--- config.mk ---
export PLATFORM = asap7
export DESIGN_NAME = mem_port_arbiter_flat
export DESIGN_NICKNAME = d
export VERILOG_FILES = /design/src/rtl/mem_port_arbiter_if.sv /design/src/rtl/mem_port_arbiter.sv /design/src/flat_wrapper.sv
export SDC_FILE = /design/constraint.sdc
export NUM_CORES = 1
export LEC_CHECK = 0
export BUFFER_PORTS_ARGS = -buffer_cell BUFx3_ASAP7_75t_R
export CAP_MARGIN = 5
export CORE_MARGIN = 1
export CORE_UTILIZATION = 45
export CORNER = BC
export DETAILED_ROUTE_END_ITERATION = 8
export GPL_TIMING_DRIVEN = 1
export PLACE_DENSITY_LB_ADDON = 0.08
export REMOVE_ABC_BUFFERS = 1
export SLEW_MARGIN = 20
export SYNTH_ARGS = -nofsm -noshare
export SYNTH_HDL_FRONTEND = slang
export SYNTH_SLANG_ARGS = --single-unit
--- constraint.sdc ---
# times in ps, capacitances in fF
create_clock -name clk -period 170 [get_ports clk]
set_input_delay 8.5 -clock clk [delete_from_list [all_inputs] [get_ports clk]]
set_output_delay 8.5 -clock clk [all_outputs]
set_load 3 [all_outputs]
--- src/rtl/mem_port_arbiter_if.sv ---
// Fetch, data and memory-side signal bundle for mem_port_arbiter.
// slave is the arbiter's view; master is the pipeline plus memory model driving it.
interface mem_port_arbiter_if;
  logic        if_req;
  logic [31:0] if_addr;
  logic [31:0] if_rdata;
  logic        if_ack;

  logic        d_req;
  logic        d_we;
  logic [31:0] d_addr;
  logic [31:0] d_wdata;
  logic [3:0]  d_be;
  logic [31:0] d_rdata;
  logic        d_ack;

  logic        m_req;
  logic        m_we;
  logic [31:0] m_addr;
  logic [31:0] m_wdata;
  logic [3:0]  m_be;
  logic [31:0] m_rdata;
  logic        m_ready;

  modport slave (
    input  if_req, if_addr, d_req, d_we, d_addr, d_wdata, d_be, m_rdata, m_ready,
    output if_rdata, if_ack, d_rdata, d_ack, m_req, m_we, m_addr, m_wdata, m_be
  );

  modport master (
    output if_req, if_addr, d_req, d_we, d_addr, d_wdata, d_be, m_rdata, m_ready,
    input  if_rdata, if_ack, d_rdata, d_ack, m_req, m_we, m_addr, m_wdata, m_be
  );
endinterface

--- src/rtl/mem_port_arbiter.sv ---
// Arbitrates fetch and load/store onto one memory port; ack arrives >=2 cycles after request.
// Requesters stall until ack; memory stalls via m_ready; a stuck access is aborted after TIMEOUT cycles.
module mem_port_arbiter #(
  parameter int unsigned MAX_DATA_STREAK = 3,
  parameter logic [7:0]  TIMEOUT         = 8'd64
) (
  input  logic              clk,
  input  logic              rst_n,
  mem_port_arbiter_if.slave bus,
  output logic              busy_o,
  output logic              timeout_err_o
);

  typedef enum logic [1:0] {IDLE, ISSUE_I, ISSUE_D, RESP} state_t;

  localparam logic [3:0] STREAK_MAX = 4'(MAX_DATA_STREAK);

  state_t      state_q, state_d;
  logic        m_req_q, m_req_d;
  logic        m_we_q, m_we_d;
  logic [31:0] m_addr_q, m_addr_d;
  logic [31:0] m_wdata_q, m_wdata_d;
  logic [3:0]  m_be_q, m_be_d;
  logic        if_ack_q, if_ack_d;
  logic [31:0] if_rdata_q, if_rdata_d;
  logic        d_ack_q, d_ack_d;
  logic [31:0] d_rdata_q, d_rdata_d;
  logic [3:0]  streak_q, streak_d;
  logic [7:0]  tmo_cnt_q, tmo_cnt_d;
  logic        tmo_err_q, tmo_err_d;
  logic        busy_q, busy_d;
  logic        tmo_hit;
  logic        data_wins;

  // The counter holds cycles already spent, so the limit is hit during the TIMEOUT-th issue cycle.
  assign tmo_hit   = (TIMEOUT != 8'd0) && (tmo_cnt_q == (TIMEOUT - 8'd1));
  assign data_wins = bus.d_req && !(bus.if_req && (streak_q == STREAK_MAX));

  always_comb begin
    state_d    = state_q;
    m_req_d    = m_req_q;
    m_we_d     = m_we_q;
    m_addr_d   = m_addr_q;
    m_wdata_d  = m_wdata_q;
    m_be_d     = m_be_q;
    if_ack_d   = 1'b0;
    if_rdata_d = '0;
    d_ack_d    = 1'b0;
    d_rdata_d  = '0;
    streak_d   = streak_q;
    tmo_cnt_d  = tmo_cnt_q;
    tmo_err_d  = tmo_err_q;

    case (state_q)
      IDLE: begin
        if (data_wins) begin
          state_d   = ISSUE_D;
          m_req_d   = 1'b1;
          m_we_d    = bus.d_we;
          m_addr_d  = bus.d_addr;
          m_wdata_d = bus.d_wdata;
          m_be_d    = bus.d_be;
          tmo_cnt_d = '0;
          if (bus.if_req && (streak_q != 4'hF)) begin
            streak_d = streak_q + 4'd1;
          end
        end else if (bus.if_req) begin
          state_d   = ISSUE_I;
          m_req_d   = 1'b1;
          m_we_d    = 1'b0;
          m_addr_d  = bus.if_addr;
          m_wdata_d = '0;
          m_be_d    = 4'hF;
          tmo_cnt_d = '0;
          streak_d  = '0;
        end
      end
      ISSUE_I, ISSUE_D: begin
        if (bus.m_ready || tmo_hit) begin
          state_d = RESP;
          m_req_d = 1'b0;
          if (state_q == ISSUE_I) begin
            if_ack_d   = 1'b1;
            if_rdata_d = bus.m_ready ? bus.m_rdata : '0;
          end else begin
            d_ack_d   = 1'b1;
            d_rdata_d = (bus.m_ready && !m_we_q) ? bus.m_rdata : '0;
          end
          if (!bus.m_ready) begin
            tmo_err_d = 1'b1;
          end
        end else begin
          tmo_cnt_d = tmo_cnt_q + 8'd1;
        end
      end
      RESP:    state_d = IDLE;
      default: state_d = IDLE;
    endcase

    busy_d = (state_d != IDLE);
  end

  always_ff @(posedge clk or negedge rst_n) begin
    if (!rst_n) begin
      state_q    <= IDLE;
      m_req_q    <= 1'b0;
      m_we_q     <= 1'b0;
      m_addr_q   <= '0;
      m_wdata_q  <= '0;
      m_be_q     <= '0;
      if_ack_q   <= 1'b0;
      if_rdata_q <= '0;
      d_ack_q    <= 1'b0;
      d_rdata_q  <= '0;
      streak_q   <= '0;
      tmo_cnt_q  <= '0;
      tmo_err_q  <= 1'b0;
      busy_q     <= 1'b0;
    end else begin
      state_q    <= state_d;
      m_req_q    <= m_req_d;
      m_we_q     <= m_we_d;
      m_addr_q   <= m_addr_d;
      m_wdata_q  <= m_wdata_d;
      m_be_q     <= m_be_d;
      if_ack_q   <= if_ack_d;
      if_rdata_q <= if_rdata_d;
      d_ack_q    <= d_ack_d;
      d_rdata_q  <= d_rdata_d;
      streak_q   <= streak_d;
      tmo_cnt_q  <= tmo_cnt_d;
      tmo_err_q  <= tmo_err_d;
      busy_q     <= busy_d;
    end
  end

  assign bus.m_req    = m_req_q;
  assign bus.m_we     = m_we_q;
  assign bus.m_addr   = m_addr_q;
  assign bus.m_wdata  = m_wdata_q;
  assign bus.m_be     = m_be_q;
  assign bus.if_ack   = if_ack_q;
  assign bus.if_rdata = if_rdata_q;
  assign bus.d_ack    = d_ack_q;
  assign bus.d_rdata  = d_rdata_q;
  assign busy_o       = busy_q;
  assign timeout_err_o = tmo_err_q;

endmodule
--- src/flat_wrapper.sv ---
// flat-port wrapper written by rule: the top's interface ports become plain ports
module mem_port_arbiter_flat 
#(
  parameter int unsigned MAX_DATA_STREAK = 3,
  parameter logic [7:0]  TIMEOUT         = 8'd64
)
  (clk, rst_n, busy_o, timeout_err_o, bus_if_req, bus_if_addr, bus_d_req, bus_d_we, bus_d_addr, bus_d_wdata, bus_d_be, bus_m_rdata, bus_m_ready, bus_if_rdata, bus_if_ack, bus_d_rdata, bus_d_ack, bus_m_req, bus_m_we, bus_m_addr, bus_m_wdata, bus_m_be);
  mem_port_arbiter_if bus_i ();
  input  logic clk;
  input  logic rst_n;
  output logic busy_o;
  output logic timeout_err_o;
  input wire logic [$bits(bus_i.if_req)-1:0] bus_if_req;
  input wire logic [$bits(bus_i.if_addr)-1:0] bus_if_addr;
  input wire logic [$bits(bus_i.d_req)-1:0] bus_d_req;
  input wire logic [$bits(bus_i.d_we)-1:0] bus_d_we;
  input wire logic [$bits(bus_i.d_addr)-1:0] bus_d_addr;
  input wire logic [$bits(bus_i.d_wdata)-1:0] bus_d_wdata;
  input wire logic [$bits(bus_i.d_be)-1:0] bus_d_be;
  input wire logic [$bits(bus_i.m_rdata)-1:0] bus_m_rdata;
  input wire logic [$bits(bus_i.m_ready)-1:0] bus_m_ready;
  output wire logic [$bits(bus_i.if_rdata)-1:0] bus_if_rdata;
  output wire logic [$bits(bus_i.if_ack)-1:0] bus_if_ack;
  output wire logic [$bits(bus_i.d_rdata)-1:0] bus_d_rdata;
  output wire logic [$bits(bus_i.d_ack)-1:0] bus_d_ack;
  output wire logic [$bits(bus_i.m_req)-1:0] bus_m_req;
  output wire logic [$bits(bus_i.m_we)-1:0] bus_m_we;
  output wire logic [$bits(bus_i.m_addr)-1:0] bus_m_addr;
  output wire logic [$bits(bus_i.m_wdata)-1:0] bus_m_wdata;
  output wire logic [$bits(bus_i.m_be)-1:0] bus_m_be;
  assign bus_i.if_req = bus_if_req;
  assign bus_i.if_addr = bus_if_addr;
  assign bus_i.d_req = bus_d_req;
  assign bus_i.d_we = bus_d_we;
  assign bus_i.d_addr = bus_d_addr;
  assign bus_i.d_wdata = bus_d_wdata;
  assign bus_i.d_be = bus_d_be;
  assign bus_i.m_rdata = bus_m_rdata;
  assign bus_i.m_ready = bus_m_ready;
  assign bus_if_rdata = bus_i.if_rdata;
  assign bus_if_ack = bus_i.if_ack;
  assign bus_d_rdata = bus_i.d_rdata;
  assign bus_d_ack = bus_i.d_ack;
  assign bus_m_req = bus_i.m_req;
  assign bus_m_we = bus_i.m_we;
  assign bus_m_addr = bus_i.m_addr;
  assign bus_m_wdata = bus_i.m_wdata;
  assign bus_m_be = bus_i.m_be;
  mem_port_arbiter #(.MAX_DATA_STREAK(MAX_DATA_STREAK), .TIMEOUT(TIMEOUT)) u_core (.clk(clk), .rst_n(rst_n), .bus(bus_i), .busy_o(busy_o), .timeout_err_o(timeout_err_o));
endmodule
# --- Word-level counts from Yosys, hierarchy flattened ---
# Cells that the tools add are included.
word_totals:
  output_inout_bits: 138
  regBits: 152
classes:
  addsub: 2
  n_bitwise: 1
  reduce_logical: 17
  eq_ne: 10
  muxes: 37
ops:
  columns: ["cell", "n"]
  rows:
  - ["$mux W32", 12]
  - ["$mux W8", 3]
  - ["$mux W4", 5]
  - ["$pmux W8 S2", 1]
  - ["$reduce_and A3 Y1", 4]
  - ["$mux W1", 11]
  - ["$add A8 B1 Y8 const B", 1]
  - ["$eq A8 B6 Y1 const B", 1]
  - ["$mux W2", 3]
  - ["$pmux W2 S3", 1]
  - ["$reduce_bool A2 Y1", 3]
  - ["$add A4 B1 Y4 const B", 1]
  - ["$eq A2 B2 Y1 const B", 2]
  - ["$eq A4 B2 Y1 const B", 1]
  - ["$logic_and A1 B1 Y1", 4]
  - ["$ne A2 B2 Y1 const B", 2]
  - ["$ne A4 B4 Y1 const B", 1]
  - ["$ne A3 B2 Y1 const B", 1]
  - ["$eq A2 B1 Y1 const B", 1]
  - ["$logic_not A1 Y1", 2]
  - ["$logic_not A2 Y1", 1]
  - ["$ne A2 B1 Y1 const B", 1]
  - ["$pmux W1 S2", 1]
  - ["$reduce_and A2 Y1", 1]
  - ["other kinds (3)", 3]

# --- Depth between registers and ports, before layout ---
# Gate-level depths: netlist (run 1).
depth:
  depth_word: 7
  mapped_depth: 7
  ltp_nobuf: 4

# --- Worst setup path before layout (run 1) ---
# No wires, ideal clock.
synth_timing:
  path_type: "register -> register"
  from: "register u_core.tmo_cnt_q[0]"
  to: "register u_core.tmo_cnt_q[4]"
  stages_incl_launch_ff: 6
  slack_ps: -11.6
  setup_ps: 14.7
  n_path_buf: 1
  t_arrival_ps: 166.9
  cell_sequence: "DFFASRHQNx1 -> OR4x1 -> BUFx6f -> OA31x2 -> AOI21x1 -> AO211x2"
synth_via:
  elab_chain_len: 4
  elab_cells_between_ends: 7
  cone_classes: "1 x add/sub; 2 x eq/ne; 2 x mux; 2 x reduce/logical"
synth_rtl:
  columns: ["item", "line", "text"]
  rows:
  - ["start, declared", "mem_port_arbiter.sv:29", "logic [7:0] tmo_cnt_q, tmo_cnt_d;"]
  - ["start signal, assigned", "mem_port_arbiter.sv:131", "tmo_cnt_q <= tmo_cnt_d;"]
  - ["branches (longest 4 deep; another with $add A8 B1 Y8)", null, null]
# Parallel ways; which one is timed is not known. The select of a mux whose other input is x is not followed.
# A chain may end at the register's enable or synchronous reset.

# --- Worst setup path in the final report (run 1) ---
layout_timing:
  from: "register u_core.state_q[1]"
  to: "register u_core.tmo_cnt_q[5]"
layout_via:
  elab_chain_len: 4
  elab_cells_between_ends: 9
  cone_classes: "4 x eq/ne; 1 x mux; 4 x reduce/logical"
layout_rtl:
  columns: ["item", "line", "text"]
  rows:
  - ["start, declared", "mem_port_arbiter.sv:18", "state_t state_q, state_d;"]
  - ["start signal, assigned", "mem_port_arbiter.sv:120", "state_q <= state_d;"]
  - ["$eq A2 B2 Y1 or $eq A2 B1 Y1 (tied branches)", "mem_port_arbiter.sv:54", "case (state_q)"]
  - ["$reduce_or A2 Y1", "mem_port_arbiter.sv:54", null]
  - ["$ne A2 B2 Y1 (no line) or $reduce_bool A2 Y1 (tied branches)", null, null]
  - ["$reduce_and A3 Y1 (no line)", null, null]
# Parallel ways exist; a longest one is shown, timed or not.

==> flow_metrics.env, run 1 <==
export IMPL_outcome="complete, but fails checks"
export IMPL_violations="negative setup slack"
export IMPL_arrival_ps=221
export IMPL_synth_xor_area_share_pct=0.6635
export IMPL_clkLatencyLatePin_ps=62
export IMPL_gp_congestion=0.5615
export IMPL_overflow=0
export IMPL_cts_max_path_buffers=2
export IMPL_cpLargestDelayFamily="flip-flops"
export IMPL_drt_total_wl_um=3261
export IMPL_final_max_slew_viol_count=0
export IMPL_die_y_um=16.66
export IMPL_synth_warnings=1
export IMPL_syn_instance_count=622
export IMPL_layout_min_cycle_time_ps=174.5
export IMPL_holdWs_ps=1.159
export IMPL_track_usage_pct=11.21
export IMPL_dieArea_um2=277.5
export IMPL_grt_pass1_wl_um=4045
export IMPL_critical_path_class="reg2reg"
export IMPL_pin_count=276
export IMPL_worst_pin_slew_ps=108.5
export IMPL_nFillCells=769
export IMPL_dr_wl_m3_um=1679
export IMPL_yosys_area_top_type="DFFASRHQNx1"
export IMPL_grt_pass1_vias=8140
export IMPL_yosys_area_share_simple_pct=15.65
export IMPL_pwr_density_cell_nw_per_um2=35760
export IMPL_yosys_top_cells_count="158 x INVx1, 152 x DFFASRHQNx1, 103 x AND2x2"
export IMPL_die_w_um=16.66
export IMPL_fin_skew_ps=4.167
export IMPL_yosys_most_used_dff="DFFASRHQNx1"
export IMPL_nets=1699
export IMPL_hold_class="in2reg"
export IMPL_portBuffers=275
export IMPL_m2_length_um=973
export IMPL_cpPeakStageDelay_ps=48
export IMPL_worstSetupEndpointType="flop"
export IMPL_synth_area_um2=96.68
export IMPL_post_synth_cell_area_avg_um2=0.1554
export IMPL_drc=0
export IMPL_tritoncts="built"
export IMPL_dr_total_vias=10080
export IMPL_cp_max_fo=8
export IMPL_wl_per_cell_um=1.942
export IMPL_finalHoldViolCount=0
export IMPL_drive_above_1_share_pct=61.41
export IMPL_wl_m4_um=472
export IMPL_viasPerCell=6.003
export IMPL_rows=53
export IMPL_hpwl_um=1714
export IMPL_ctsRootBufferMaster="BUFx4"
export IMPL_synth_comb_area_leader="simple AND/OR/NAND/NOR gates"
export IMPL_areaGrowthSynthToFinish_pct=80.34
export IMPL_drtAntennaViolNets=0
export IMPL_synth_seq_area_share_pct=59.60
export IMPL_slew_headroom_pct=66.09
export IMPL_async_flop_share_pct=100.0
export IMPL_synth_compound_area_share_pct=13.59
export IMPL_path_cells="BUFx3 -> XOR2x2 -> BUFx4f -> AOI21x1 -> AO211x2"
export IMPL_clkTransAtPathRegs_ps=13
export IMPL_synthTopCellsByArea="DFFASRHQNx1 60%, AND2x2 9.3%, INVx1 7.1%, AO221x1 5.0%, AO32x1 4.3%"
export IMPL_ys_seq_elements=152
export IMPL_core_area_um2=208.6
export IMPL_cts_sinks=152
export IMPL_rsz0062_at_grt="true"
export IMPL_p_leak_nw=90.67
export IMPL_cts_htree_levels=4
export IMPL_dp_worst_setup_slack_ps=-2.461
export IMPL_critPathLaunchType="flop"
export IMPL_max_cap_violations=0
export IMPL_start_util_pct=46.34
export IMPL_crit_path_top_delay_cell="DFFASRHQNx1"
export IMPL_synthAdderAreaFrac_pct=0
export IMPL_cp_data_required_time_ps=216
export IMPL_grt_max_degree=48
export IMPL_first_iter_violations=264
export IMPL_cts_buffers=17
export IMPL_synth_most_common_cell="INVx1"
export IMPL_critPathBufInv=2
export IMPL_antennaDiodeCount=0
export IMPL_fin_crit_sh_pct=102.6
export IMPL_ys_types=33
export IMPL_layout_setup_ws_ps=-4.483
export IMPL_setup_viol=40
export IMPL_drt_pre_antenna_iters=4
export IMPL_synth_top_area_share_pct=59.60
export IMPL_vdd_ir_drop_max_mv=11.55
export IMPL_fmaxAchievable_ghz=5.731
export IMPL_highest_layer="M7"
[area by class of cell]
type,instances,area [µm²],share of cell area [%]
Clock buffer,18,3.543,2.032
Clock inverter,13,2.187,1.254
Inverter,158,6.911,3.964
Multi-Input combinational cell,273,29.10,16.69
Sequential cell,152,57.62,33.05
Tap cell,106,3.091,1.773
Tie cell,152,6.648,3.813
Timing Repair Buffer,807,65.25,37.42
[worst paths after layout]
check | startpoint | end | slack (ps) | cells past startpoint
max | u_core.state_q[1]$_DFF_PN0_ | u_core.tmo_cnt_q[5]$_DFFE_PN0P_ | -4 | 5
min | bus_if_req | u_core.streak_q[3]$_DFFE_PN0P_ | 1 | 5
max reg2reg | u_core.state_q[1]$_DFF_PN0_ | u_core.tmo_cnt_q[5]$_DFFE_PN0P_ | -4 | 5
min reg2reg | u_core.timeout_err_o$_DFFE_PN0P_ | u_core.timeout_err_o$_DFFE_PN0P_ | 38 | 1
max in group asynchronous | rst_n | u_core.bus.d_rdata[7]$_DFF_PN0_ | 118 | 5
min in group asynchronous | rst_n | u_core.bus.m_wdata[12]$_DFFE_PN0P_ | 1 | 5
[cells in the final DEF (no fill, tap or decap), types with 4 or more instances in the layout]
| master | instances |
|---|---|
| INVx1 | 158 |
| AO21x1 | 6 |
| BUFx6f | 17 |
| INVx5 | 5 |
| BUFx4f | 6 |
| BUFx10 | 17 |
| TIEHIx1 | 152 |
| BUFx3 | 300 |
| OR3x1 | 8 |
| NAND2x1 | 5 |
| BUFx2 | 480 |
| AO32x1 | 36 |
| AO221x1 | 33 |
| AND2x2 | 102 |
| DFFASRHQNx1 | 152 |
| AOI22x1 | 4 |
| AND3x1 | 37 |
| NOR2x1 | 4 |
| OR2x2 | 4 |
[tightest hold or removal path, delay by kind of cell]
kind,cells,cell delay (ps)
buffers and inverters,3,39
AOI/OAI and AO/OA,1,7
and+or+nand+nor,1,19
[power breakdown]
group,switching (W),internal (W)
sequential,0.000166,0.00167
combinational,0.00156,0.00159
clock,0.000603,0.000641
[what timing repair did]
| action | in CTS | in global routing |
|---|---|---|
| hold endpoints to repair | 269 | 136 |
| pin swaps | 4 | 6 |
| gates cloned | 0 | 6 |
| gates resized for setup | 7 | 20 |
| setup buffers | 2 | 4 |
| endpoints found under the setup margin | 39 | 96 |
| hold buffers | 240 | 240 |
[layer usage]
| metal | vias to the layer above | track usage (%) |
|---|---|---|
| M4 | 154 | 5.661 |
| M5 | 4 | 3.597 |
| M3 | 961 | 21.95 |
| M7 | - | 0 |
| M2 | 5241 | 24.18 |
| M1 | 3715 | - |
| M6 | 4 | 0 |
[cells by family after synthesis]
logic type                Yosys count
and+or+nand+nor                   170
other                               1
buffers and inverters             196
AOI/OAI and AO/OA                  99
xor gates and xnor gates            4
DFF                               152
[registers in the layout, indices dropped and copies added (netlist names), 2 cells and up]
register / cells
u_core.bus.m_wdata: 32
u_core.bus.m_be: 4
u_core.state_q: 2
u_core.bus.if_rdata: 32
u_core.bus.m_addr: 32
u_core.tmo_cnt_q: 8
u_core.bus.d_rdata: 32
u_core.streak_q: 4
[through the flow]
step | instances | power, W | instance area (µm²) | setup TNS (ps) | utilization, %
after floorplan | 735 | 0.003480 | 100.1 | -6907 | -
after global placement | 1156 | 0.004513 | 131.4 | 0 | 63.00
after detailed placement | 1156 | 0.004524 | 131.4 | -22.36 | 63.00
after CTS | 1429 | 0.005921 | 155.3 | -43.11 | 74.45
after global routing | 1679 | 0.006394 | 174.3 | -430.6 | 83.56
final | 1679 | 0.006234 | 174.3 | -60.18 | 83.56
(Power assumes the default switching activity.)
==> run 2: changes to the inputs <==
- SETUP_SLACK_MARGIN: unset -> 50.0
==> run 2 against run 1 <==
Compared with the run above:
- clock skew up 0.087 ps
- the flow still finishes with violations (negative setup slack)
- global-route usage up 0.60 points
- critical path type unchanged
- power up 5.2%
- critical endpoint is now u_core.bus.m_addr[15]$_DFFE_PN0P_
- cell count up 1.8%
- routed wire length up 4.5%
- core utilization up 3.7 points
- critical path depth unchanged
- sequential cell count unchanged
- sequential power about the same
- first-iteration DRC count down 1.9%
- register-to-register slack worse by 5 ps
- worst hold slack better by 0.67 ps
==> flow_metrics.env, run 2 (synthesis results as in run 1) <==
export IMPL_rows=53
export IMPL_portBuffers=275
export IMPL_tritoncts="built"
export IMPL_grt_pass1_wl_um=4218
export IMPL_cts_htree_levels=4
export IMPL_grt_pass1_vias=8313
export IMPL_fin_crit_sh_pct=105.6
export IMPL_drtAntennaViolNets=0
export IMPL_ctsRootBufferMaster="BUFx4"
export IMPL_grt_max_degree=31
export IMPL_critical_path_class="reg2reg"
export IMPL_layout_min_cycle_time_ps=179.5
export IMPL_violations="negative setup slack"
export IMPL_drive_above_1_share_pct=62.45
export IMPL_nets=1729
export IMPL_die_w_um=16.66
export IMPL_finalHoldViolCount=0
export IMPL_outcome="complete, but fails checks"
export IMPL_drt_total_wl_um=3409
export IMPL_nFillCells=688
export IMPL_fmaxAchievable_ghz=5.570
export IMPL_fin_skew_ps=4.255
export IMPL_track_usage_pct=11.81
export IMPL_vdd_ir_drop_max_mv=12.44
export IMPL_final_common_cell="BUFx2"
export IMPL_setup_viol=63
export IMPL_crit_path_top_delay_cell="DFFASRHQNx1"
export IMPL_p_leak_nw=100.0
export IMPL_viasPerCell=6.078
export IMPL_areaGrowthSynthToFinish_pct=88.31
export IMPL_rsz0062_at_grt="true"
export IMPL_cts_max_path_buffers=2
export IMPL_core_area_um2=208.6
export IMPL_cts_buffers=17
export IMPL_gp_congestion=0.5615
export IMPL_overflow=0
export IMPL_first_iter_violations=259
export IMPL_layout_setup_ws_ps=-9.532
export IMPL_start_util_pct=46.34
export IMPL_hpwl_um=1714
export IMPL_path_cells="AND2x4 -> OA21x2 -> BUFx12f -> AND2x2 -> AO221x1"
export IMPL_wl_m4_um=497
export IMPL_dieArea_um2=277.5
export IMPL_final_cells=1709
export IMPL_max_cap_violations=0
export IMPL_clkLatencyLatePin_ps=62
export IMPL_critPathLaunchType="flop"
export IMPL_worst_pin_slew_ps=109.8
export IMPL_dp_cells=1156
export IMPL_die_y_um=16.66
export IMPL_slew_headroom_pct=65.68
export IMPL_dr_total_vias=10390
export IMPL_drc=0
export IMPL_arrival_ps=227
export IMPL_fin_total_pwr_w=0.006561
export IMPL_cp_max_fo=30
export IMPL_dr_wl_m3_um=1740
export IMPL_dp_worst_setup_slack_ps=-2.461
export IMPL_wl_per_cell_um=1.995
export IMPL_cts_sinks=152
export IMPL_cpPeakStageDelay_ps=53
export IMPL_worstSetupEndpointType="flop"
export IMPL_m2_length_um=995
export IMPL_cp_data_required_time_ps=218
export IMPL_drt_pre_antenna_iters=7
export IMPL_antennaDiodeCount=0
export IMPL_pwr_density_cell_nw_per_um2=36040
export IMPL_final_max_slew_viol_count=0
export IMPL_layout_common_cells="483 x BUFx2, 319 x BUFx3, 156 x INVx1"
export IMPL_hold_class="in2async"
export IMPL_fin_tns_setup_ps=-323.1
export IMPL_clkTransAtPathRegs_ps=15
export IMPL_pin_count=276
==> run 2: path summary, 6_finish.rpt <==
kind	endpoint	start	cells after the start	slack (ps)
max	u_core.bus.m_addr[15]$_DFFE_PN0P_	u_core.state_q[1]$_DFF_PN0_	5	-10
min	u_core.bus.m_addr[25]$_DFFE_PN0P_	rst_n	5	2
max reg2reg	u_core.bus.m_addr[15]$_DFFE_PN0P_	u_core.state_q[1]$_DFF_PN0_	5	-10
min reg2reg	u_core.bus.m_wdata[6]$_DFFE_PN0P_	u_core.bus.m_wdata[6]$_DFFE_PN0P_	2	47
max in group asynchronous	u_core.bus.d_rdata[7]$_DFF_PN0_	rst_n	5	117
min in group clk	u_core.bus.d_rdata[14]$_DFF_PN0_	bus_m_rdata[14]	6	3
==> run 2: layer usage <==
layer  vias to the layer above  part of all wire, %  GRT usage, %
M1                        3773                    -             -
M2                        5384                   29         24.71
M3                        1049                   51         23.65
M4                         176                   15         5.928
M5                           4                  5.0         3.974
M6                           2                    0             0
M7                           -                 0.18             0
==> run 2: what timing repair did <==
| item | in CTS | in global routing |
|---|---|---|
| pin swaps | 52 | 40 |
| hold buffers | 244 | 238 |
| resized for setup | 94 | 31 |
| setup endpoints to repair | 290 | 290 |
| cloned | 5 | 4 |
| setup buffers | 20 | 11 |
| endpoints found under the hold margin | 266 | 79 |
==> run 2: where the power goes <==
part           internal (W)  switching [W]
logic               0.00181        0.00166
clock network      0.000641       0.000610
registers           0.00167       0.000166
total               0.00412        0.00244
==> run 2: area by class of cell <==
type                    count  area, µm²  share of cell area [%]
multi-input cells         273      33.37                   18.33
clock buffers              18      3.543                   1.946
tie cells                 152      6.648                   3.652
repair buffers            837      68.63                   37.70
clock inverters            13      2.187                   1.201
inverters                 158      6.969                   3.828
flip-flops and latches    152      57.62                   31.65
well taps                 106      3.091                   1.698
==> run 2: critical path, delay by kind of cell (launching register included) <==
| kind | cells | cell delay, ps |
|---|---|---|
| DFF | 1 | 53 |
| AOI/OAI and AO/OA | 2 | 44 |
| and+or+nand+nor | 2 | 39 |
| buffers and inverters | 1 | 20 |
==> run 2: metrics by stage <==
step	cell area, µm²	utilization [%]	hold slack, ps
3_3_place_gp	131.4	63.00	20.79
4_1_cts	162.0	77.65	-33.06
6_report	182.1	87.26	1.825
3_5_place_dp	131.4	63.00	20.80
5_1_grt	182.1	87.26	1.111
2_1_floorplan	100.1	-	-8.404
==> run 3: changes to the inputs <==
- HOLD_SLACK_MARGIN: unset -> 10.0
==> run 3 against run 2 <==
Compared with the run above:
- the flow finishes with violations (negative hold slack, negative setup slack)
- clock-buffer cell count did not move
- critical path depth did not move
- final area increased by 1.2%
- cell count increased by 2.9%
- worst setup slack got worse by 0.57 ps
- non-clock buffer count is 49 higher
- maximum frequency is 0.32% lower
- core utilization grew 1.0 points
- die area did not move
- clock skew shrank 0.17 ps
==> flow_metrics.env, run 3 (synthesis results as in run 1) <==
export IMPL_slew_headroom_pct=55.68
export IMPL_cpPeakStageDelay_ps=53
export IMPL_layout_setup_ws_ps=-10.10
export IMPL_start_util_pct=46.34
export IMPL_p_int_w=0.004065
export IMPL_fin_skew_ps=4.087
export IMPL_core_area_um2=208.6
export IMPL_final_max_slew_viol_count=0
export IMPL_die_y_um=16.66
export IMPL_cts_htree_levels=4
export IMPL_vdd_ir_drop_max_mv=11.87
export IMPL_track_usage_pct=12.17
export IMPL_worstSetupEndpointType="flop"
export IMPL_fmaxAchievable_ghz=5.552
export IMPL_holdWs_ps=-7.287
export IMPL_cts_sinks=152
export IMPL_gp_congestion=0.5615
export IMPL_dr_total_vias=10650
export IMPL_grt_max_degree=36
export IMPL_final_common_cell="BUFx2"
export IMPL_p_switching_w=0.002434
export IMPL_critical_path_class="reg2reg"
export IMPL_worst_pin_slew_ps=141.8
export IMPL_p_sw_share_pct=37.45
export IMPL_pwr_density_cell_nw_per_um2=35270
export IMPL_clkLatencyLatePin_ps=62
export IMPL_layout_common_cells="540 x BUFx2, 316 x BUFx3, 156 x INVx1"
export IMPL_dieArea_um2=277.5
export IMPL_rsz0062_at_grt="true"
export IMPL_hpwl_um=1714
export IMPL_drive_above_1_share_pct=63.50
export IMPL_setup_viol=68
export IMPL_ctsRootBufferMaster="BUFx4"
export IMPL_grt_pass1_wl_um=4305
export IMPL_nets=1778
export IMPL_fin_crit_sh_pct=105.9
export IMPL_tritoncts="built"
export IMPL_cts_max_path_buffers=2
export IMPL_violations="negative hold slack, negative setup slack"
export IMPL_wl_per_cell_um=2.076
export IMPL_crit_path_top_delay_cell="DFFASRHQNx1"
export IMPL_seq_power_share_pct=28.4
export IMPL_cp_data_required_time_ps=218
export IMPL_finalHoldViolCount=35
export IMPL_first_iter_violations=308
export IMPL_dp_worst_setup_slack_ps=-2.461
export IMPL_critPathLaunchType="flop"
export IMPL_combinationalPowerShare_pct=52.4
export IMPL_max_cap_violations=0
export IMPL_grt_pass1_vias=8327
export IMPL_cpLargestDelayFamily="flip-flops"
export IMPL_post_route_util_pct=88.30
export IMPL_overflow=0
export IMPL_clkTransAtPathRegs_ps=15
export IMPL_antennaDiodeCount=0
export IMPL_cts_buffers=17
export IMPL_drt_pre_antenna_iters=4
export IMPL_arrival_ps=228
export IMPL_pin_count=276
export IMPL_p_leak_nw=100.1
export IMPL_cp_max_fo=30
export IMPL_path_cells="AND2x4 -> OA21x2 -> BUFx12f -> AND2x2 -> AO221x1"
export IMPL_critPathBufInv=1
export IMPL_pwr_share_clk_pct=19.2
export IMPL_hold_class="in2reg"
export IMPL_drt_total_wl_um=3649
export IMPL_drtAntennaViolNets=0
export IMPL_layout_min_cycle_time_ps=180.1
export IMPL_rows=53
export IMPL_areaGrowthSynthToFinish_pct=90.56
export IMPL_outcome="complete, but fails checks"
export IMPL_die_w_um=16.66
export IMPL_drc=0
export IMPL_viasPerCell=6.056
export IMPL_portBuffers=275
-- run 3: final cells by class --
cell class | count | area (µm²)
Clock buffer | 18 | 3.543
Clock inverter | 13 | 2.187
Fill cell | 648 | 24.41
Inverter | 158 | 6.940
Multi-Input combinational cell | 273 | 32.56
Sequential cell | 152 | 57.62
Tap cell | 106 | 3.091
Tie cell | 152 | 6.648
Timing Repair Buffer | 886 | 71.65
-- run 3: power groups by stage --
stage	clock network (W)	logic [W]	registers (W)
final	0.00125	0.00340	0.00184
after global routing	0.00129	0.00350	0.00186
after CTS	0.00124	0.00311	0.00182
after detailed placement	0	0.00267	0.00185
after global placement	0	0.00267	0.00185
after floorplan	0	0.00162	0.00186
-- run 3: path summary, 6_finish.rpt --
| check | slack [ps] | cells after the start | startpoint | to |
|---|---|---|---|---|
| hold / removal | -7 | 5 | bus_if_addr[26] | u_core.bus.m_addr[26]$_DFFE_PN0P_ |
| min in group asynchronous | 20 | 6 | rst_n | u_core.streak_q[0]$_DFFE_PN0P_ |
| setup / recovery | -10 | 5 | u_core.state_q[1]$_DFF_PN0_ | u_core.bus.m_addr[2]$_DFFE_PN0P_ |
| max in group asynchronous | 65 | 7 | rst_n | u_core.bus.if_rdata[4]$_DFF_PN0_ |
| hold reg to reg | 48 | 2 | u_core.bus.m_wdata[16]$_DFFE_PN0P_ | u_core.bus.m_wdata[16]$_DFFE_PN0P_ |
| setup reg to reg | -10 | 5 | u_core.state_q[1]$_DFF_PN0_ | u_core.bus.m_addr[2]$_DFFE_PN0P_ |
-- run 3: timing repair --
| action | in CTS | in global routing |
|---|---|---|
| endpoints found under the setup margin | 290 | 290 |
| hold buffers | 244 | 294 |
| resized for setup | 94 | 4 |
| pin swaps | 52 | 9 |
| setup buffers | 20 | 6 |
| hold endpoints to repair | 297 | 145 |
| cloned | 5 | 2 |
-- run 3: tightest hold or removal path, delay by kind of cell --
kind / cells / cell delay, ps
AO/OA/AOI/OAI: 1 / 15
buffers and inverters: 3 / 35
AND/OR/NAND/NOR: 1 / 10
-- run 3: per-stage QoR --
step / setup TNS (ps) / hold slack [ps] / instances / instance area (µm²) / total power, W
after global routing: -334.0 / -8.065 / 1758 / 184.2 / 0.006652
after CTS: -38.75 / -33.93 / 1456 / 162.0 / 0.006180
after floorplan: -6907 / -8.404 / 735 / 100.1 / 0.003480
final: -244.9 / -7.287 / 1758 / 184.2 / 0.006499
after detailed placement: -22.36 / 20.80 / 1156 / 131.4 / 0.004524
after global placement: 0 / 20.79 / 1156 / 131.4 / 0.004513
-- run 3: per-layer routing --
metal	wire length [µm]	part of all wire [%]	vias to the layer above	track usage, %
M7	5	0.14	-	0
M5	162	4.4	4	3.771
M2	1025	28	5555	24.97
M6	1	0.027	4	0
M4	496	14	175	5.886
M1	-	-	3871	-
M3	1957	54	1038	25.17
